This design was run with modified .lib files in place of the original ASAP7 PDK's. Gate delays, capacitances and power were changed (see the excerpt below), so these are not the results of the original ASAP7. The PDK's .lef, .gds and wire RC files are unchanged.

## config.mk

```make
export PLATFORM = asap7
export DESIGN_NAME = hfrv_mem_arbiter
export DESIGN_NICKNAME = d
export VERILOG_FILES = /design/src/rtl/hfrv_mem_arbiter.sv
export SDC_FILE = /design/constraint.sdc
export NUM_CORES = 1
export LEC_CHECK = 0
export BC_NLDM_LIB_FILES = /design/modified/asap7sc7p5t_AO_RVT_FF_nldm_211120.lib /design/modified/asap7sc7p5t_INVBUF_RVT_FF_nldm_220122.lib /design/modified/asap7sc7p5t_OA_RVT_FF_nldm_211120.lib /design/modified/asap7sc7p5t_SIMPLE_RVT_FF_nldm_211120.lib /design/modified/asap7sc7p5t_SEQ_RVT_FF_nldm_220123.lib
export BUFFER_PORTS_ARGS = -buffer_cell BUFx2_ASAP7_75t_R
export CORE_MARGIN = 1
export CORE_UTILIZATION = 47
export CORNER = BC
export CTS_BUF_LIST = BUFx8_ASAP7_75t_R
export DETAILED_ROUTE_END_ITERATION = 8
export MAX_ROUTING_LAYER = M5
export PLACE_DENSITY = 0.82
export RECOVER_POWER = 100
export SYNTH_ARGS = -nofsm -noshare
export SYNTH_HDL_FRONTEND = slang
export SYNTH_SLANG_ARGS = --single-unit
```

## constraint.sdc

```tcl
# times in ps, capacitances in fF
create_clock -name clk -period 141 [get_ports clk]
set_input_delay 14.1 -clock clk [delete_from_list [all_inputs] [get_ports clk]]
set_output_delay 14.1 -clock clk [all_outputs]
set_load 1 [all_outputs]
```

## src/rtl/hfrv_mem_arbiter.sv

```systemverilog
// Two-master, single-outstanding arbiter in front of one synchronous single-port
// memory with a fixed read latency; round-robin or fixed-priority grant.
//
// state | meaning
// IDLE  | no access in flight, arbitrating every cycle
// ISSUE | memory strobe and owner grant driven for one cycle
// WAIT  | counting down the memory latency, capture read data at zero
// RESP  | owner rvalid pulse; arbitrates again for back-to-back access
module hfrv_mem_arbiter #(
  parameter int ADDR_W     = 32,
  parameter int DATA_W     = 32,
  parameter int MEM_LAT    = 1,
  parameter int FIXED_PRIO = 0
) (
  input  logic                  clk,
  input  logic                  reset,
  input  logic                  m0_req,
  input  logic [ADDR_W-1:0]     m0_addr,
  input  logic [DATA_W/8-1:0]   m0_we,
  input  logic [DATA_W-1:0]     m0_wdata,
  output logic                  m0_gnt,
  output logic                  m0_rvalid,
  output logic [DATA_W-1:0]     m0_rdata,
  input  logic                  m1_req,
  input  logic [ADDR_W-1:0]     m1_addr,
  input  logic [DATA_W/8-1:0]   m1_we,
  input  logic [DATA_W-1:0]     m1_wdata,
  output logic                  m1_gnt,
  output logic                  m1_rvalid,
  output logic [DATA_W-1:0]     m1_rdata,
  output logic                  mem_en,
  output logic [ADDR_W-1:0]     mem_addr,
  output logic [DATA_W/8-1:0]   mem_we,
  output logic [DATA_W-1:0]     mem_wdata,
  input  logic [DATA_W-1:0]     mem_rdata,
  output logic                  busy
);

  localparam logic [1:0] IDLE  = 2'd0;
  localparam logic [1:0] ISSUE = 2'd1;
  localparam logic [1:0] WAIT  = 2'd2;
  localparam logic [1:0] RESP  = 2'd3;

  localparam logic [3:0] LAT_LOAD = 4'(MEM_LAT - 1);
  localparam logic       FIXED    = (FIXED_PRIO != 0);

  logic [1:0] state;
  logic       owner;
  logic       ptr;    // master that wins the next tie under round-robin
  logic [3:0] cnt;

  logic                any_req;
  logic                win;
  logic [ADDR_W-1:0]   win_addr;
  logic [DATA_W/8-1:0] win_we;
  logic [DATA_W-1:0]   win_wdata;

  always_comb begin
    any_req   = m0_req | m1_req;
    win       = m1_req & (~m0_req | (~FIXED & ptr));
    win_addr  = win ? m1_addr  : m0_addr;
    win_we    = win ? m1_we    : m0_we;
    win_wdata = win ? m1_wdata : m0_wdata;
  end

  always_ff @(posedge clk) begin
    if (reset) begin
      state     <= IDLE;
      owner     <= 1'b0;
      ptr       <= 1'b0;
      cnt       <= '0;
      m0_gnt    <= 1'b0;
      m1_gnt    <= 1'b0;
      m0_rvalid <= 1'b0;
      m1_rvalid <= 1'b0;
      m0_rdata  <= '0;
      m1_rdata  <= '0;
      mem_en    <= 1'b0;
      mem_addr  <= '0;
      mem_we    <= '0;
      mem_wdata <= '0;
      busy      <= 1'b0;
    end else begin
      m0_gnt    <= 1'b0;
      m1_gnt    <= 1'b0;
      m0_rvalid <= 1'b0;
      m1_rvalid <= 1'b0;
      mem_en    <= 1'b0;
      case (state)
        IDLE, RESP: begin
          if (any_req) begin
            state     <= ISSUE;
            owner     <= win;
            mem_en    <= 1'b1;
            mem_addr  <= win_addr;
            mem_we    <= win_we;
            mem_wdata <= win_wdata;
            m0_gnt    <= ~win;
            m1_gnt    <= win;
            busy      <= 1'b1;
          end else begin
            state  <= IDLE;
            mem_we <= '0;
            busy   <= 1'b0;
          end
        end
        ISSUE: begin
          state  <= WAIT;
          mem_we <= '0;
          ptr    <= ~owner;
          cnt    <= LAT_LOAD;
          busy   <= 1'b1;
        end
        WAIT: begin
          if (cnt == 4'd0) begin
            // writes take the same path; the captured word is don't-care
            state <= RESP;
            busy  <= 1'b0;
            if (owner) begin
              m1_rdata  <= mem_rdata;
              m1_rvalid <= 1'b1;
            end else begin
              m0_rdata  <= mem_rdata;
              m0_rvalid <= 1'b1;
            end
          end else begin
            cnt <= cnt - 4'd1;
          end
        end
        default: state <= IDLE;
      endcase
    end
  end

endmodule

```

## asap7_excerpts/config.mk

```make
# From asap7/config.mk (excerpt)
# A value set with ?= is a default, which the design's own settings replace.
export DONT_USE_CELLS          = *x1p*_ASAP7* *xp*_ASAP7*
export DONT_USE_CELLS          += SDF* ICG*
export IO_PLACER_H             ?= M4
export IO_PLACER_V             ?= M5
export MIN_ROUTING_LAYER       ?= M2
export MIN_CLK_ROUTING_LAYER   ?= M4
export MAX_ROUTING_LAYER       ?= M7
```

## asap7_excerpts/tech.lef

```lef
# From asap7/lef/asap7_tech_1x_201209.lef (excerpt)
LAYER M1
  TYPE ROUTING ;
  DIRECTION VERTICAL ;
  PITCH 0.036 ;
  WIDTH 0.018 ;
END M1
LAYER M2
  TYPE ROUTING ;
  DIRECTION HORIZONTAL ;
  WIDTH 0.018 ;
  PITCH 0.045 0.036 ;
END M2
LAYER M3
  TYPE ROUTING ;
  DIRECTION VERTICAL ;
  PITCH 0.036 ;
  WIDTH 0.018 ;
END M3
LAYER M4
  TYPE ROUTING ;
  DIRECTION HORIZONTAL ;
  PITCH 0.048 ;
  WIDTH 0.024 ;
END M4
LAYER M5
  TYPE ROUTING ;
  DIRECTION VERTICAL ;
  PITCH 0.048 ;
  WIDTH 0.024 ;
END M5
LAYER M6
  TYPE ROUTING ;
  DIRECTION HORIZONTAL ;
  PITCH 0.064 ;
  WIDTH 0.032 ;
END M6
LAYER M7
  TYPE ROUTING ;
  DIRECTION VERTICAL ;
  PITCH 0.064 ;
  WIDTH 0.032 ;
  TYPE ROUTING ;
  DIRECTION VERTICAL ;
END M7
# From asap7/lef/asap7sc7p5t_28_R_1x_220121a.lef (excerpt)
SITE asap7sc7p5t
  CLASS CORE ;
  SIZE 0.054 BY 0.270 ;
END asap7sc7p5t
```

## asap7_excerpts/setRC.tcl

```tcl
# From asap7/setRC.tcl (excerpt)
# kohm/um and fF/um, for estimates until the routed wires are extracted.
set_layer_rc -layer M2 -resistance 4.62311E-02 -capacitance 1.84542E-01
set_layer_rc -layer M3 -resistance 3.63251E-02 -capacitance 1.53955E-01
set_layer_rc -layer M4 -resistance 2.03083E-02 -capacitance 1.89434E-01
set_layer_rc -layer M5 -resistance 1.93005E-02 -capacitance 1.71593E-01
set_layer_rc -layer M6 -resistance 1.18619E-02 -capacitance 1.76146E-01
set_layer_rc -layer M7 -resistance 1.25311E-02 -capacitance 1.47030E-01
set_wire_rc -signal -resistance 3.23151E-02 -capacitance 1.73323E-01
set_wire_rc -clock -resistance 5.13971E-02 -capacitance 1.44549E-01
```

## asap7_excerpts/modified/cells.lib

```liberty
/* modified .lib (not the original values) */
/* Excerpt of the modified library that the flow read. Cells: for some kinds of gate, the type with
   the most instances after synthesis of run 1. It also covers part of the worst setup path after
   layout of run 1. Delay tables are given for some arcs of that path, cut to the rows and columns
   near its slews and loads. Of an arc's conditions, only those that set its delay on the path are
   kept. Further tables are examples, with their first few index points only. All files have the
   units and conditions of the first. Other cells, attributes and tables are omitted. */
/* /design/modified/asap7sc7p5t_AO_RVT_FF_nldm_211120.lib (modified) */
library (asap7sc7p5t_AO_RVT_FF_nldm_211120) {
  delay_model : table_lookup;
  capacitive_load_unit (1,ff);
  leakage_power_unit : "1pW";
  time_unit : "1ps";
  voltage_unit : "1V";
  nom_voltage : 0.77;
  lu_table_template (delay_template_7x7_x1) {
    variable_1 : input_net_transition;
    variable_2 : total_output_net_capacitance;
  }
  cell (AO21x1_ASAP7_75t_R) {
    area : 0.08748;
    leakage_power () {
      value : 68.8927;
    }
    pin (Y) {
      direction : output;
      function : "(A1 * A2) + (B)";
      timing () {
        related_pin : "A1";
        timing_sense : positive_unate;
        timing_type : combinational;
        cell_rise (delay_template_7x7_x1) {
          index_1 ("5, 10, 20");
          index_2 ("0.72, 1.44");
          values ( \
            "11.075, 13.118", \
            "11.8635, 13.91", \
            "13.1692, 15.253" \
          );
        }
      }
    }
    pin (A1) {
      direction : input;
      capacitance : 0.527007;
      rise_capacitance : 0.527007;
      fall_capacitance : 0.519857;
    }
    pin (A2) {
      direction : input;
      capacitance : 0.539047;
      rise_capacitance : 0.539047;
      fall_capacitance : 0.538901;
    }
    pin (B) {
      direction : input;
      capacitance : 0.539294;
      rise_capacitance : 0.532795;
      fall_capacitance : 0.539294;
    }
  }
}
/* /design/modified/asap7sc7p5t_INVBUF_RVT_FF_nldm_220122.lib (modified) */
library (asap7sc7p5t_INVBUF_RVT_FF_nldm_211120) {
  lu_table_template (delay_template_7x7_x1) {
    variable_1 : input_net_transition;
    variable_2 : total_output_net_capacitance;
  }
  power_lut_template (power_template_7x7_x1) {
    variable_1 : input_transition_time;
    variable_2 : total_output_net_capacitance;
  }
  cell (BUFx2_ASAP7_75t_R) {
    area : 0.0729;
    leakage_power () {
      value : 74.8016;
    }
    pin (Y) {
      direction : output;
      function : "A";
      internal_power () {
        related_pin : "A";
        rise_power (power_template_7x7_x1) {
          index_1 ("5, 10, 20");
          index_2 ("1.44, 2.88");
          values ( \
            "0.346973, 0.362807", \
            "0.336587, 0.350375", \
            "0.327769, 0.337402" \
          );
        }
      }
    }
    pin (A) {
      direction : input;
      capacitance : 0.530879;
      rise_capacitance : 0.530879;
      fall_capacitance : 0.53057;
    }
  }
  cell (BUFx6f_ASAP7_75t_R) {
    area : 0.1458;
    pin (Y) {
      direction : output;
      function : "A";
      timing () {
        related_pin : "A";
        timing_sense : positive_unate;
        timing_type : combinational;
        cell_fall (delay_template_7x7_x1) {
          index_1 ("5, 10, 20");
          index_2 ("11.52, 23.04, 46.08, 92.16");
          values ( \
            "13.9493, 18.1792, 26.2222, 42.081", \
            "15.4382, 19.6595, 27.7017, 43.5608", \
            "18.0917, 22.3106, 30.3741, 46.235" \
          );
        }
      }
    }
    pin (A) {
      direction : input;
      capacitance : 1.22651;
      rise_capacitance : 1.22651;
      fall_capacitance : 1.22325;
    }
  }
  cell (INVx1_ASAP7_75t_R) {
    area : 0.04374;
    leakage_power () {
      value : 23.1575;
    }
    pin (Y) {
      direction : output;
      function : "!A";
      timing () {
        related_pin : "A";
        timing_sense : negative_unate;
        timing_type : combinational;
        cell_rise (delay_template_7x7_x1) {
          index_1 ("5, 10, 20");
          index_2 ("0.72, 1.44, 2.88");
          values ( \
            "2.77995, 3.83699, 5.90684", \
            "3.57106, 4.7371, 6.79763", \
            "4.69062, 6.23948, 8.68012" \
          );
        }
      }
    }
    pin (A) {
      direction : input;
      capacitance : 0.663205;
      rise_capacitance : 0.663168;
      fall_capacitance : 0.663205;
    }
  }
}
/* /design/modified/asap7sc7p5t_OA_RVT_FF_nldm_211120.lib (modified) */
library (asap7sc7p5t_OA_RVT_FF_nldm_211120) {
  lu_table_template (delay_template_7x7_x1) {
    variable_1 : input_net_transition;
    variable_2 : total_output_net_capacitance;
  }
  power_lut_template (power_template_7x7_x1) {
    variable_1 : input_transition_time;
    variable_2 : total_output_net_capacitance;
  }
  cell (OA211x2_ASAP7_75t_R) {
    area : 0.11664;
    leakage_power () {
      value : 57.1324;
    }
    pin (Y) {
      direction : output;
      function : "(A1 * B * C) + (A2 * B * C)";
      timing () {
        related_pin : "B";
        timing_sense : positive_unate;
        timing_type : combinational;
        when : "(A1 * !A2 * C)";
        cell_rise (delay_template_7x7_x1) {
          index_1 ("10, 20");
          index_2 ("1.44, 2.88, 5.76");
          values ( \
            "18.064, 20.5346, 24.6444", \
            "19.9002, 22.3713, 26.4776" \
          );
        }
      }
      internal_power () {
        related_pin : "C";
        when : "(!A1 * A2 * B)";
        rise_power (power_template_7x7_x1) {
          index_1 ("5, 10");
          index_2 ("1.44, 2.88, 5.76");
          values ( \
            "0.241871, 0.248194, 0.257926", \
            "0.239628, 0.245737, 0.255553" \
          );
        }
      }
    }
    pin (A1) {
      direction : input;
      capacitance : 0.454579;
      rise_capacitance : 0.450777;
      fall_capacitance : 0.454579;
    }
    pin (A2) {
      direction : input;
      capacitance : 0.479152;
      rise_capacitance : 0.478856;
      fall_capacitance : 0.479152;
    }
    pin (B) {
      direction : input;
      capacitance : 0.367094;
      rise_capacitance : 0.367094;
      fall_capacitance : 0.361444;
    }
    pin (C) {
      direction : input;
      capacitance : 0.375699;
      rise_capacitance : 0.375699;
      fall_capacitance : 0.368879;
    }
  }
}
/* /design/modified/asap7sc7p5t_SIMPLE_RVT_FF_nldm_211120.lib (modified) */
library (asap7sc7p5t_SIMPLE_RVT_FF_nldm_250407) {
  lu_table_template (delay_template_7x7) {
    variable_1 : input_net_transition;
    variable_2 : total_output_net_capacitance;
  }
  cell (AND3x1_ASAP7_75t_R) {
    area : 0.08748;
    cell_leakage_power : 68.3512;
    leakage_power () {
      value : 68.3512;
    }
    pin (Y) {
      direction : output;
      function : "(A * B * C)";
      timing () {
        related_pin : "A";
        timing_sense : positive_unate;
        timing_type : combinational;
        cell_rise (delay_template_7x7) {
          index_1 ("5, 10, 20");
          index_2 ("0.72, 1.44, 2.88");
          values ( \
            "15.7137, 18.2676, 22.6285", \
            "16.9664, 19.5061, 23.8603", \
            "19.4497, 22.0027, 26.3705" \
          );
        }
      }
    }
    pin (A) {
      direction : input;
      capacitance : 0.614123;
      rise_capacitance : 0.613277;
      fall_capacitance : 0.614123;
    }
    pin (B) {
      direction : input;
      capacitance : 0.5757;
      rise_capacitance : 0.5757;
      fall_capacitance : 0.565199;
    }
    pin (C) {
      direction : input;
      capacitance : 0.606692;
      rise_capacitance : 0.606692;
      fall_capacitance : 0.595469;
    }
  }
  cell (NAND2x1_ASAP7_75t_R) {
    area : 0.08748;
    cell_leakage_power : 69.3717;
    leakage_power () {
      value : 69.3717;
    }
    pin (Y) {
      direction : output;
      function : "(!A) + (!B)";
      timing () {
        related_pin : "B";
        timing_sense : negative_unate;
        timing_type : combinational;
        cell_rise (delay_template_7x7) {
          index_1 ("40, 80");
          index_2 ("0.72, 1.44");
          values ( \
            "9.59738, 12.2328", \
            "13.1397, 16.6098" \
          );
        }
      }
    }
    pin (A) {
      direction : input;
      capacitance : 1.10056;
      rise_capacitance : 1.10056;
      fall_capacitance : 1.06622;
    }
    pin (B) {
      direction : input;
      capacitance : 1.10216;
      rise_capacitance : 1.10052;
      fall_capacitance : 1.10216;
    }
  }
  cell (NAND3x1_ASAP7_75t_R) {
    area : 0.16038;
    pin (Y) {
      direction : output;
      function : "(!A) + (!B) + (!C)";
      timing () {
        related_pin : "A";
        timing_sense : negative_unate;
        timing_type : combinational;
        cell_fall (delay_template_7x7) {
          index_1 ("20, 40");
          index_2 ("2.88, 5.76");
          values ( \
            "9.93593, 14.28", \
            "12.3334, 17.898" \
          );
        }
      }
    }
    pin (A) {
      direction : input;
      capacitance : 1.44909;
      rise_capacitance : 1.4446;
      fall_capacitance : 1.44909;
    }
    pin (B) {
      direction : input;
      capacitance : 1.4096;
      rise_capacitance : 1.4096;
      fall_capacitance : 1.36382;
    }
    pin (C) {
      direction : input;
      capacitance : 1.36008;
      rise_capacitance : 1.36008;
      fall_capacitance : 1.30938;
    }
  }
  cell (NOR2x1_ASAP7_75t_R) {
    area : 0.08748;
    cell_leakage_power : 28.8999;
    leakage_power () {
      value : 28.8999;
    }
    pin (Y) {
      direction : output;
      function : "(!A * !B)";
      timing () {
        related_pin : "A";
        timing_sense : negative_unate;
        timing_type : combinational;
        cell_rise (delay_template_7x7) {
          index_1 ("5, 10, 20");
          index_2 ("0.72, 1.44, 2.88");
          values ( \
            "3.63815, 4.65107, 6.63221", \
            "4.29164, 5.33689, 7.32794", \
            "5.13354, 6.37977, 8.59215" \
          );
        }
      }
    }
    pin (A) {
      direction : input;
      capacitance : 1.13302;
      rise_capacitance : 1.09486;
      fall_capacitance : 1.13302;
    }
    pin (B) {
      direction : input;
      capacitance : 1.14836;
      rise_capacitance : 1.14836;
      fall_capacitance : 1.14632;
    }
  }
  cell (OR3x1_ASAP7_75t_R) {
    area : 0.08748;
    cell_leakage_power : 62.6138;
    leakage_power () {
      value : 62.6138;
    }
    pin (Y) {
      direction : output;
      function : "(A) + (B) + (C)";
    }
    pin (A) {
      direction : input;
      capacitance : 0.594862;
      rise_capacitance : 0.594862;
      fall_capacitance : 0.593745;
    }
    pin (B) {
      direction : input;
      capacitance : 0.558;
      rise_capacitance : 0.547329;
      fall_capacitance : 0.558;
    }
    pin (C) {
      direction : input;
      capacitance : 0.588104;
      rise_capacitance : 0.576178;
      fall_capacitance : 0.588104;
    }
  }
  cell (OR5x1_ASAP7_75t_R) {
    area : 0.11664;
    pin (Y) {
      direction : output;
      function : "(A) + (B) + (C) + (D) + (E)";
      timing () {
        related_pin : "E";
        timing_sense : positive_unate;
        timing_type : combinational;
        cell_fall (delay_template_7x7) {
          index_1 ("10, 20");
          index_2 ("0.72, 1.44, 2.88");
          values ( \
            "17.1423, 18.8209, 21.557", \
            "17.9131, 19.593, 22.3253" \
          );
        }
      }
    }
    pin (A) {
      direction : input;
      capacitance : 0.516279;
      rise_capacitance : 0.516279;
      fall_capacitance : 0.514547;
    }
    pin (B) {
      direction : input;
      capacitance : 0.475455;
      rise_capacitance : 0.465086;
      fall_capacitance : 0.475455;
    }
    pin (C) {
      direction : input;
      capacitance : 0.473631;
      rise_capacitance : 0.46276;
      fall_capacitance : 0.473631;
    }
    pin (D) {
      direction : input;
      capacitance : 0.474001;
      rise_capacitance : 0.462285;
      fall_capacitance : 0.474001;
    }
    pin (E) {
      direction : input;
      capacitance : 0.511101;
      rise_capacitance : 0.498638;
      fall_capacitance : 0.511101;
    }
  }
  cell (XNOR2x1_ASAP7_75t_R) {
    area : 0.17496;
    cell_leakage_power : 151.89;
    leakage_power () {
      value : 151.89;
    }
    pin (Y) {
      direction : output;
      function : "(A * B) + (!A * !B)";
      timing () {
        related_pin : "A";
        timing_sense : non_unate;
        timing_type : combinational;
        cell_rise (delay_template_7x7) {
          index_1 ("5, 10");
          index_2 ("0.72, 1.44, 2.88");
          values ( \
            "5.04111, 6.38811, 8.97654", \
            "6.10745, 7.42907, 10.0154" \
          );
        }
      }
    }
    pin (A) {
      direction : input;
      capacitance : 1.6476;
      rise_capacitance : 1.60385;
      fall_capacitance : 1.6476;
    }
    pin (B) {
      direction : input;
      capacitance : 1.66526;
      rise_capacitance : 1.65125;
      fall_capacitance : 1.66526;
    }
  }
}
/* /design/modified/asap7sc7p5t_SEQ_RVT_FF_nldm_220123.lib (modified) */
library (asap7sc7p5t_SEQ_RVT_FF_nldm_220123) {
  lu_table_template (delay_template_7x7) {
    variable_1 : input_net_transition;
    variable_2 : total_output_net_capacitance;
  }
  power_lut_template (passive_power_template_7x1) {
    variable_1 : input_transition_time;
  }
  cell (DFFHQNx1_ASAP7_75t_R) {
    area : 0.2916;
    leakage_power () {
      value : 164.261;
    }
    pin (QN) {
      direction : output;
      function : "IQN";
      timing () {
        related_pin : "CLK";
        timing_sense : non_unate;
        timing_type : rising_edge;
        cell_rise (delay_template_7x7) {
          index_1 ("10, 20");
          index_2 ("2.88, 5.76");
          values ( \
            "29.0877, 35.1181", \
            "30.8027, 36.8206" \
          );
        }
      }
    }
    pin (CLK) {
      direction : input;
      capacitance : 0.574211;
      rise_capacitance : 0.569194;
      fall_capacitance : 0.574211;
      internal_power () {
        when : "(!D * !QN)";
        fall_power (passive_power_template_7x1) {
          index_1 ("5, 10");
          values ( \
            "0.795632, 0.78921" \
          );
        }
      }
    }
    pin (D) {
      direction : input;
      capacitance : 0.683485;
      rise_capacitance : 0.683485;
      fall_capacitance : 0.681182;
    }
    ff (IQN,IQNN) {
      clocked_on : "CLK";
      next_state : "!D";
    }
  }
}
```

The following results are with the modified .lib, not the original.
# The excerpt's cells in the synthesized netlist of run 1
[synth_cells_by_type] cell="BUFx2" count=172 total_area_um2=12.539
[synth_cells_by_type] cell="DFFHQNx1" count=146 total_area_um2=42.574
[synth_cells_by_type] cell="INVx1" count=145 total_area_um2=6.342
[synth_cells_by_type] cell="NAND2x1" count=135 total_area_um2=11.810
[synth_cells_by_type] cell="OA211x2" count=131 total_area_um2=15.280
[synth_cells_by_type] cell="AND3x1" count=70 total_area_um2=6.124
[synth_cells_by_type] cell="AO21x1" count=69 total_area_um2=6.036
[synth_cells_by_type] cell="OR3x1" count=3 total_area_um2=0.262
[synth_cells_by_type] cell="BUFx6f" count=2 total_area_um2=0.292
[synth_cells_by_type] cell="OR5x1" count=2 total_area_um2=0.233
[synth_cells_by_type] cell="NOR2x1" count=2 total_area_um2=0.175
[synth_cells_by_type] cell="XNOR2x1" count=1 total_area_um2=0.175
[synth_cells_by_type] cell="NAND3x1" count=1 total_area_um2=0.160
[synth_cells_by_type] cell="other types (12)" count=48 total_area_um2=4.738
[synth_cells_by_type] cell="all cells" count=927 total_area_um2=106.740

# Cell delays on the worst setup path of the routed design of run 1
# Extracted parasitics: loads include the wires, and delays are computed at the effective capacitance, not at the whole load.
[layout_launch] kind="register -> register" launch_clk_at_ps=39.4
[layout_arcs] cell="DFFHQNx1" arc="CLK->QN" edge_in_out="rise->rise" wire_delay_in_ps=0.0 input_transition_ps=11.5 fanout=5 load_cap_fF=5.13 arc_delay_ps=33.9
[layout_arcs] cell="NAND3x1" arc="A->Y" edge_in_out="rise->fall" wire_delay_in_ps=0.3 input_transition_ps=26.4 fanout=5 load_cap_fF=3.30 arc_delay_ps=11.2
[layout_arcs] cell="OR5x1" arc="E->Y" edge_in_out="fall->fall" wire_delay_in_ps=0.5 input_transition_ps=16.8 fanout=3 load_cap_fF=2.77 arc_delay_ps=21.7
[layout_arcs] cell="BUFx6f" arc="A->Y" edge_in_out="fall->fall" wire_delay_in_ps=0.2 input_transition_ps=12.0 fanout=39 load_cap_fF=35.44 arc_delay_ps=16.8
[layout_arcs] cell="NAND2x1" arc="B->Y" edge_in_out="fall->rise" wire_delay_in_ps=17.0 input_transition_ps=59.8 fanout=1 load_cap_fF=0.56 arc_delay_ps=10.7
[layout_arcs] cell="OA211x2" arc="B->Y" edge_in_out="rise->rise" wire_delay_in_ps=0.0 input_transition_ps=11.5 fanout=1 load_cap_fF=0.97 arc_delay_ps=17.5
[layout_capture] arrival_ps=169.4 required_time_ps=174.9 path_slack_ps=5.5

The following results are with the modified .lib, not the original.
==> results of run 1 <==
[worst max-delay path, stage by stage (launching register included)]
cell	delay (ps)
DFFHQNx1_ASAP7_75t_R	34
NAND3x1_ASAP7_75t_R	11
OR5x1_ASAP7_75t_R	22
BUFx6f_ASAP7_75t_R	17
NAND2x1_ASAP7_75t_R	11
OA211x2_ASAP7_75t_R	18
[worst max-delay path by stage]
| stage | cells past startpoint | to | start | slack (ps) |
|---|---|---|---|---|
| floorplan | 8 | mem_addr[14] | state[1] | 2 |
| global placement | 5 | mem_wdata[1] | state[0] | 12 |
| detailed placement | 5 | mem_wdata[22] | state[0] | 11 |
| CTS | 5 | mem_wdata[15] | state[0] | 13 |
| global route | 5 | mem_addr[0] | ptr | 5 |
| finish | 5 | m0_rdata[28] | cnt[0] | 6 |
[registers in the layout, indices dropped and copies added, names as in the netlist]
register   flops
m0_rvalid      1
state          2
m1_rdata      32
mem_we         4
mem_en         1
m1_gnt         1
mem_wdata     32
mem_addr      32
m0_gnt         1
m0_rdata      32
busy           1
m1_rvalid      1
ptr            1
cnt            4
owner          1
[cell type report]
class | count | area [um^2]
flip-flops and latches | 146 | 42.57
clock inverters | 14 | 1.706
repair buffers | 371 | 28.01
clock buffers | 17 | 2.974
multi-input cells | 436 | 42.69
well taps | 110 | 3.208
inverters | 145 | 6.342
fillers | 1130 | 95.43
[layout by cell type, fill, tap and decap left out, types with 3 or more instances in the layout]
cell | Yosys | final
NAND2x1_ASAP7_75t_R | 135 | 135
OR3x1_ASAP7_75t_R | 3 | 3
DFFHQNx1_ASAP7_75t_R | 146 | 146
INVx4_ASAP7_75t_R | 0 | 4
OA211x2_ASAP7_75t_R | 131 | 131
BUFx6f_ASAP7_75t_R | 2 | 11
BUFx8_ASAP7_75t_R | 0 | 17
OA21x2_ASAP7_75t_R | 3 | 3
AO21x1_ASAP7_75t_R | 69 | 69
BUFx2_ASAP7_75t_R | 172 | 351
BUFx3_ASAP7_75t_R | 25 | 8
AND3x1_ASAP7_75t_R | 70 | 70
AO32x1_ASAP7_75t_R | 4 | 4
AND2x2_ASAP7_75t_R | 7 | 7
INVx1_ASAP7_75t_R | 145 | 146
[where the power goes]
part | switching [mW] | internal, mW
combinational | 1.47 | 2.10
clock | 0.679 | 0.944
sequential | 0.387 | 2.80
total | 2.54 | 5.84
[cell usage after synthesis]
master | count | area share
OA211x2_ASAP7_75t_R | 131 | 0.14
DFFHQNx1_ASAP7_75t_R | 146 | 0.40
XNOR2x2_ASAP7_75t_R | 1 | 0.0015
NOR3x1_ASAP7_75t_R | 1 | 0.0015
BUFx4f_ASAP7_75t_R | 1 | 0.0011
AND4x1_ASAP7_75t_R | 1 | 0.00096
AND2x2_ASAP7_75t_R | 7 | 0.0057
NAND2x1_ASAP7_75t_R | 135 | 0.11
OR5x1_ASAP7_75t_R | 2 | 0.0022
AO32x1_ASAP7_75t_R | 4 | 0.0044
AO21x1_ASAP7_75t_R | 69 | 0.057
INVx1_ASAP7_75t_R | 145 | 0.059
NOR2x1_ASAP7_75t_R | 2 | 0.0016
OA21x2_ASAP7_75t_R | 3 | 0.0029
BUFx2_ASAP7_75t_R | 172 | 0.12
AOI21x1_ASAP7_75t_R | 2 | 0.0022
NAND3x1_ASAP7_75t_R | 1 | 0.0015
BUFx3_ASAP7_75t_R | 25 | 0.020
OAI21x1_ASAP7_75t_R | 1 | 0.0011
XNOR2x1_ASAP7_75t_R | 1 | 0.0016
AND3x1_ASAP7_75t_R | 70 | 0.057
BUFx6f_ASAP7_75t_R | 2 | 0.0027
AOI211x1_ASAP7_75t_R | 1 | 0.0016
OR3x1_ASAP7_75t_R | 3 | 0.0025
OR4x1_ASAP7_75t_R | 1 | 0.00096
[kinds of logic (layout without fill, tap and decap cells)]
group	after synthesis	after routing
simple gates	223	223
compound gates	211	211
xor+xnor	2	2
buf+inv	345	547
flops	146	146
[routing by layer]
layer / share of wire / wire length, um / GRT usage / vias to the layer above
M1: - / - / - / 3260
M2: 0.37 / 876 / 0.2134 / 4028
M3: 0.43 / 1000 / 0.1729 / 571
M4: 0.14 / 327 / 0.05594 / 143
M5: 0.059 / 138 / 0.03646 / 0
M6: 0 / 0 / - / 0
M7: 0 / 0 / - / -
[timing repair]
action | in CTS | in global routing
setup endpoints to repair | 0 | 0
hold buffers | 38 | 1
hold endpoints to repair | 75 | 1
==> flow_summary.toml, run 1 <==
[sta]
final_hold_fails = 0
max_slew_margin = 0.8004
timing.final.crit_share = 0.9607
post-route-min-period_ps = 135.5
achievable-frequency_mhz = 7382
fin_ws_ps = 5.536
fin_setup_tns_ps = 0
tightestPinTransition_ps = 63.87
final-setup-viol-count = 0
timing.hold.ws_ps = 3.294
worst_clock_skew_ps = 2.395
grt_setup_unrepaired = "false"
report.final.slew_viol_count = 0

[synthesis]
synth.ff_latch_count = 146
dominant_combinational_cell_family_by_area_after_synthesis = "compound AO/OA/AOI/OAI gates"
average_cell_area_after_synthesis_um2 = 0.1151
synthXorXnorAreaFrac = 0.003142
synthCells = 927
netlist_area_um2 = 106.7
synth_compound_area_frac = 0.2119
synth-simple-area-share = 0.1849
ys_types = 25
seq_area_frac_synth = 0.3989
synthesis.yosys.warnings = 1
synth_adder_area_share = 0
synth_fp_nets = 1099

[worst_setup_path]
r2r_start = "cnt[0]"
worstReg2RegEnd = "m0_rdata[28]"
reg2reg_depth = 5
arrival_time_worst_endpoint_ps = 169
timing.critical_path.from_type = "flop"
critPathMaxFanout = 39
worstSetupPathType = "reg -> reg"
r2r_setup_slack_ps = 6
critical_path.endpoint_type = "flop"
timing.critical_path.required_ps = 175

[clock_tree]
path_clk_slew_ps = 14
post-cts-setup-buffers = 0
clock_latency_ps = 40
resized_cells_post_cts = 0
cts_inserted_buffers = 17
cts.path.max_buffers = 2
clock_tree.htree_level_count = 4
tritoncts = "built"
cts.sinks = 146
clock-root-buffer = "BUFx8_ASAP7_75t_R"

[placement]
place_area_um2 = 120.2
port-buffer-count = 309
pre_cts_ws_ps = 11.02
dpl_hpwl_um = 1760
gp_congestion = 0.6303
dp_cells = 1169

[final_layout]
drive_gt1_frac = 0.4810
diodes = 0
count_of_nets_after_finishing = 1289
layout-area-overhead-vs-synth_pct = 19.45
layout.cells.non_filler = 1239
postLayoutCellArea_um2 = 127.5
final_core_utilization = 0.5719

[route]
dr_total_vias = 8002
final_antenna_net_count = 0
wl_um = 2342
initialDrtViolationCount = 266
wl_per_cell_um = 1.890
first_pass_iters = 3
route.detailed.vias_per_inst = 6.458
drc = 0

[hold_path]
hp-start = "m0_wdata[27]"
worst_hold_path.endpoint = "mem_wdata[27]"
hold_path.class = "in -> reg"
worstHoldPathCells = 3

[floorplan]
die-width_um = 17.07
die_h_um = 17.07
start_util = 0.4788
fp.coreArea_um2 = 222.9
io-pin-count = 310
rows = 55
die_area_um2 = 291.4

[run]
max-cap-violations = 0

[global_routing]
grt_first_pass_wirelength_um = 3654
global_route_total_usage_across_every_layer = 0.1257
globalRoute.totalOverflow = 0
vias_in_the_first_global_route = 7801
grt_start_max_net_pins = 54

[power_and_ir_drop]
power.density_cell_area_mw_per_mm2 = 65720
vdd_drop_max_mv = 17.96
power.leakage_nw = 70.20
p_total_mw = 8.379

[outcome]
outcome = "finished, final reports clean"
(Power assumes the default switching activity.)
==> inputs of run 2 (changes only) <==
--- a/config.mk
+++ b/config.mk
@@ -12,7 +12,7 @@
 export CORNER = BC
 export CTS_BUF_LIST = BUFx8_ASAP7_75t_R
 export DETAILED_ROUTE_END_ITERATION = 8
-export MAX_ROUTING_LAYER = M5
+export HOLD_SLACK_MARGIN = 2.0
 export PLACE_DENSITY = 0.82
 export RECOVER_POWER = 100
 export SYNTH_ARGS = -nofsm -noshare
==> constraint.sdc (replaced) <==
# times in ps, capacitances in fF
create_clock -name clk -period 141 [get_ports clk]
set_input_delay 28.2 -clock clk [delete_from_list [all_inputs] [get_ports clk]]
set_output_delay 28.2 -clock clk [all_outputs]
set_load 1 [all_outputs]
The following results are with the modified .lib, not the original.
==> flow_summary.toml, run 2 (synthesized netlist as in run 1, its figures left out) <==
[floorplan]
die_area_um2 = 291.4
fp.coreArea_um2 = 222.9
io-pin-count = 310
die-width_um = 17.07
die_h_um = 17.07
rows = 55
start_util = 0.4788

[hold_path]
worst_hold_path.endpoint = "m1_rdata[13]"
worstHoldPathCells = 2
hold_path.class = "in -> reg"
hp-start = "mem_rdata[13]"

[sta]
timing.hold.ws_ps = 7.144
final_hold_fails = 0
achievable-frequency_mhz = 7430
fin_setup_tns_ps = 0
final-setup-viol-count = 0
post-route-min-period_ps = 134.6
report.final.slew_viol_count = 0
worst_clock_skew_ps = 3.516
grt_setup_unrepaired = "false"
tightestPinTransition_ps = 62.14
max_slew_margin = 0.8058
timing.final.crit_share = 0.9546

[power_and_ir_drop]
share_clk_of_total_power = 0.192
power.share.combinational = 0.435
sw_frac_of_total = 0.3002
power.density_cell_area_mw_per_mm2 = 67880
power.leakage_nw = 69.73
vdd_drop_max_mv = 17.09
pwr-share-seq = 0.373
net_switching_power_mw = 2.565
power_report.internal_total_mw = 5.979

[route]
final_antenna_net_count = 0
dr_total_vias = 7942
route.detailed.vias_per_inst = 6.569
wl_per_cell_um = 1.936
initialDrtViolationCount = 196
first_pass_iters = 4
drc = 0
wl_um = 2341

[placement]
port-buffer-count = 309
place_area_um2 = 121.3
dpl_hpwl_um = 1805
dp_cells = 1177
gp_congestion = 0.5773

[outcome]
outcome = "finished, final reports clean"

[final_layout]
layout.cells.most_common = "BUFx2_ASAP7_75t_R"
mostFrequentLayoutCells = "BUFx2_ASAP7_75t_R, INVx1_ASAP7_75t_R, DFFHQNx1_ASAP7_75t_R"
layout.cells.non_filler = 1209
drive_gt1_frac = 0.4668
count_of_nets_after_finishing = 1258
postLayoutCellArea_um2 = 125.9
layout-area-overhead-vs-synth_pct = 17.92
diodes = 0

[global_routing]
vias_in_the_first_global_route = 7666
grt_start_max_net_pins = 47
global_route_total_usage_across_every_layer = 0.09697
globalRoute.totalOverflow = 0
grt_first_pass_wirelength_um = 3645

[worst_setup_path]
r2r_start = "ptr"
worstSetupPathType = "reg -> reg"
arrival_time_worst_endpoint_ps = 169
critPathMaxFanout = 24
r2r_setup_slack_ps = 6
timing.critical_path.required_ps = 176
critical_path.endpoint_type = "flop"
reg2reg_depth = 5
timing.critical_path.from_type = "flop"
worstReg2RegEnd = "mem_we[1]"

[clock_tree]
path_clk_slew_ps = 12
ctsHoldBuffers = 0
resized_cells_post_cts = 0
post-cts-setup-buffers = 0
clock_tree.htree_level_count = 4
cts.path.max_buffers = 2
cts_inserted_buffers = 17
tritoncts = "built"
clock-root-buffer = "BUFx8_ASAP7_75t_R"
clock_latency_ps = 41
cts.sinks = 146

[run]
max-cap-violations = 0
## run 2: changes by cell type in the layout (fill, tap and decap cells not counted), sizes merged
cell	change
BUF	-31
INV	+1
## run 2: final cells by class
type / count / area, um^2
sequential: 146 / 42.57
clock buffer: 17 / 2.974
fill: 1135 / 97.06
clock inverter: 15 / 1.735
tap: 110 / 3.208
timing repair buffer: 340 / 26.35
multi-input combinational: 436 / 42.69
inverter: 145 / 6.342
## run 2: power by group through the flow
stage / Clock [mW] / Sequential (mW) / Combinational (mW)
floorplan: 0 / 3.20 / 3.26
global placement: 0 / 3.24 / 3.72
detailed placement: 0 / 3.24 / 3.75
CTS: 1.65 / 3.19 / 3.76
global route: 1.70 / 3.22 / 3.90
finish: 1.64 / 3.19 / 3.72
## run 2: worst max path at each step
stage,cells past startpoint,from,slack [ps],to
2_1_floorplan,7,m1_req,1,mem_addr[26]
3_3_place_gp,6,m0_req,4,mem_wdata[4]
3_5_place_dp,6,m0_req,4,mem_wdata[7]
4_1_cts,6,state[0],8,mem_wdata[17]
5_1_grt,5,ptr,2,mem_we[2]
6_report,5,ptr,6,mem_we[1]
## run 2: critical path, stage by stage (launching register included)
cell	delay, ps
DFFHQNx1_ASAP7_75t_R	29
NAND2x1_ASAP7_75t_R	16
BUFx2_ASAP7_75t_R	34
AND3x1_ASAP7_75t_R	21
AO21x1_ASAP7_75t_R	10
AO32x1_ASAP7_75t_R	15
## run 2: metrics by stage
step	setup slack, ps	total power, mW	utilization
floorplan	0.9961	6.455	-
global placement	4.264	6.962	0.5443
detailed placement	3.892	6.990	0.5443
CTS	8.087	8.601	0.5654
global route	1.916	8.811	0.5646
finish	6.403	8.544	0.5646
## run 2: metal layers
layer  vias to the layer above  routed length [um]  track usage
M1                        3199                   -            -
M2                        3989                 832       0.2110
M3                         595                 972       0.1691
M4                         159                 393      0.06454
M5                           0                 142      0.03745
M6                           0                   0            0
M7                           -                   0            0
==> inputs of run 3 (changes only) <==
--- a/config.mk
+++ b/config.mk
@@ -13,6 +13,7 @@
 export CTS_BUF_LIST = BUFx8_ASAP7_75t_R
 export DETAILED_ROUTE_END_ITERATION = 8
 export HOLD_SLACK_MARGIN = 2.0
+export MAX_ROUTING_LAYER = M5
 export PLACE_DENSITY = 0.82
 export RECOVER_POWER = 100
 export SYNTH_ARGS = -nofsm -noshare
The following results are with the modified .lib, not the original.
==> flow_summary.toml, run 3 (synthesized netlist as in run 1, its figures left out) <==
[power_and_ir_drop]
power.leakage_nw = 69.76
pwr-share-seq = 0.372
net_switching_power_mw = 2.601
power_report.internal_total_mw = 5.967
power.share.combinational = 0.429
vdd_drop_max_mv = 19.49
sw_frac_of_total = 0.3035
power.density_cell_area_mw_per_mm2 = 67920
share_clk_of_total_power = 0.199

[hold_path]
worstHoldPathCells = 2
hp-start = "mem_rdata[9]"
hold_path.class = "in -> reg"
worst_hold_path.endpoint = "m0_rdata[9]"

[floorplan]
die-width_um = 17.07
die_h_um = 17.07
rows = 55
start_util = 0.4788
fp.coreArea_um2 = 222.9
io-pin-count = 310
die_area_um2 = 291.4

[worst_setup_path]
worstReg2RegEnd = "mem_we[3]"
worstSetupPathType = "reg -> reg"
arrival_time_worst_endpoint_ps = 170
critPathMaxFanout = 40
timing.critical_path.from_type = "flop"
r2r_setup_slack_ps = 7
r2r_start = "state[0]"
timing.critical_path.required_ps = 176
critical_path.endpoint_type = "flop"
reg2reg_depth = 5

[sta]
tightestPinTransition_ps = 56.01
report.final.slew_viol_count = 0
max_slew_margin = 0.8250
post-route-min-period_ps = 134.1
fin_setup_tns_ps = 0
achievable-frequency_mhz = 7455
grt_setup_unrepaired = "false"
timing.final.crit_share = 0.9514
fin_ws_ps = 6.855
final-setup-viol-count = 0
worst_clock_skew_ps = 2.901
final_hold_fails = 0

[placement]
port-buffer-count = 309
dpl_hpwl_um = 1795
gp_congestion = 0.6612
pre_cts_ws_ps = 3.622

[clock_tree]
cts.path.max_buffers = 2
post-cts-setup-buffers = 0
clock_tree.htree_level_count = 4
resized_cells_post_cts = 0
tritoncts = "built"
path_clk_slew_ps = 14
ctsHoldBuffers = 0
cts.sinks = 146
clock_latency_ps = 41
cts_inserted_buffers = 17
clock-root-buffer = "BUFx8_ASAP7_75t_R"

[global_routing]
grt_first_pass_wirelength_um = 3635
globalRoute.totalOverflow = 0
vias_in_the_first_global_route = 7538
grt_start_max_net_pins = 47
global_route_total_usage_across_every_layer = 0.1262

[route]
initialDrtViolationCount = 196
wl_per_cell_um = 1.950
dr_total_vias = 7926
drc = 0
final_antenna_net_count = 0
first_pass_iters = 4
route.detailed.vias_per_inst = 6.556
wl_um = 2357

[final_layout]
mostFrequentLayoutCells = "BUFx2_ASAP7_75t_R, INVx1_ASAP7_75t_R, DFFHQNx1_ASAP7_75t_R"
count_of_nets_after_finishing = 1258
layout-area-overhead-vs-synth_pct = 18.18
layout.cells.most_common = "BUFx2_ASAP7_75t_R"
fillerInstances = 1099
drive_gt1_frac = 0.4668
diodes = 0

[run]
max-cap-violations = 0

[outcome]
outcome = "finished, final reports clean"
## run 3: cell count changes in the layout (fill, tap and decap cells not counted)
| cell | change |
|---|---|
| CKINVDCx8_ASAP7_75t_R | +1 |
| INVx4_ASAP7_75t_R | +4 |
| INVx2_ASAP7_75t_R | -4 |
| CKINVDCx5p33_ASAP7_75t_R | -1 |
| CKINVDCx6p67_ASAP7_75t_R | +1 |
| INVx5_ASAP7_75t_R | -4 |
| BUFx3_ASAP7_75t_R | +1 |
| BUFx6f_ASAP7_75t_R | -2 |
| INVx6_ASAP7_75t_R | +3 |
| BUFx2_ASAP7_75t_R | +1 |
## run 3: metal layers
metal  wire (um)  share of wire  vias to the layer above  track usage
M7             0              0                        -            -
M6             0              0                        0            -
M5           133          0.056                        0      0.03363
M4           360           0.15                      157      0.06645
M3           986           0.42                      578       0.1694
M2           877           0.37                     3992       0.2124
M1             -              -                     3199            -
## run 3: worst max path at each step
stage / cells after the start / from / to
5_1_grt: 6 / state[0] / mem_addr[5]
3_3_place_gp: 6 / m0_req / mem_addr[24]
6_report: 5 / state[0] / mem_we[3]
4_1_cts: 6 / state[0] / mem_wdata[16]
3_5_place_dp: 6 / m0_req / mem_we[1]
2_1_floorplan: 7 / m1_req / mem_addr[26]
## run 3: critical path, cell delays in order (launching register included)
cell,delay (ps)
DFFHQNx1_ASAP7_75t_R,33
XNOR2x1_ASAP7_75t_R,16
OAI21x1_ASAP7_75t_R,13
BUFx6f_ASAP7_75t_R,20
NOR2x1_ASAP7_75t_R,15
AO32x1_ASAP7_75t_R,19
## run 3: area by class of cell
cell class	instances	area, um^2	share of cell area
multi-input cells	436	42.69	0.3384
flip-flops and latches	146	42.57	0.3375
repair buffers	340	26.21	0.2078
inverters	145	6.342	0.05028
well taps	110	3.208	0.02543
clock buffers	17	2.974	0.02358
clock inverters	15	2.143	0.01699
## run 3: power by group through the flow
stage | registers, mW | logic, mW | clock network [mW]
CTS | 3.19 | 3.74 | 1.71
floorplan | 3.20 | 3.26 | 0
detailed placement | 3.24 | 3.73 | 0
finish | 3.19 | 3.67 | 1.71
global route | 3.22 | 3.85 | 1.76
global placement | 3.24 | 3.71 | 0
## run 3: per-stage QoR
step	instance area [um^2]	std cells	hold slack, ps	utilization	power, mW
6_report	126.1	1209	6.637	0.5659	8.568
5_1_grt	126.1	1209	3.096	0.5659	8.830
4_1_cts	126.4	1209	5.658	0.5670	8.649
3_5_place_dp	121.3	1177	28.07	0.5440	6.972
3_3_place_gp	121.3	1177	27.80	0.5440	6.947
2_1_floorplan	106.7	927	25.62	-	6.455
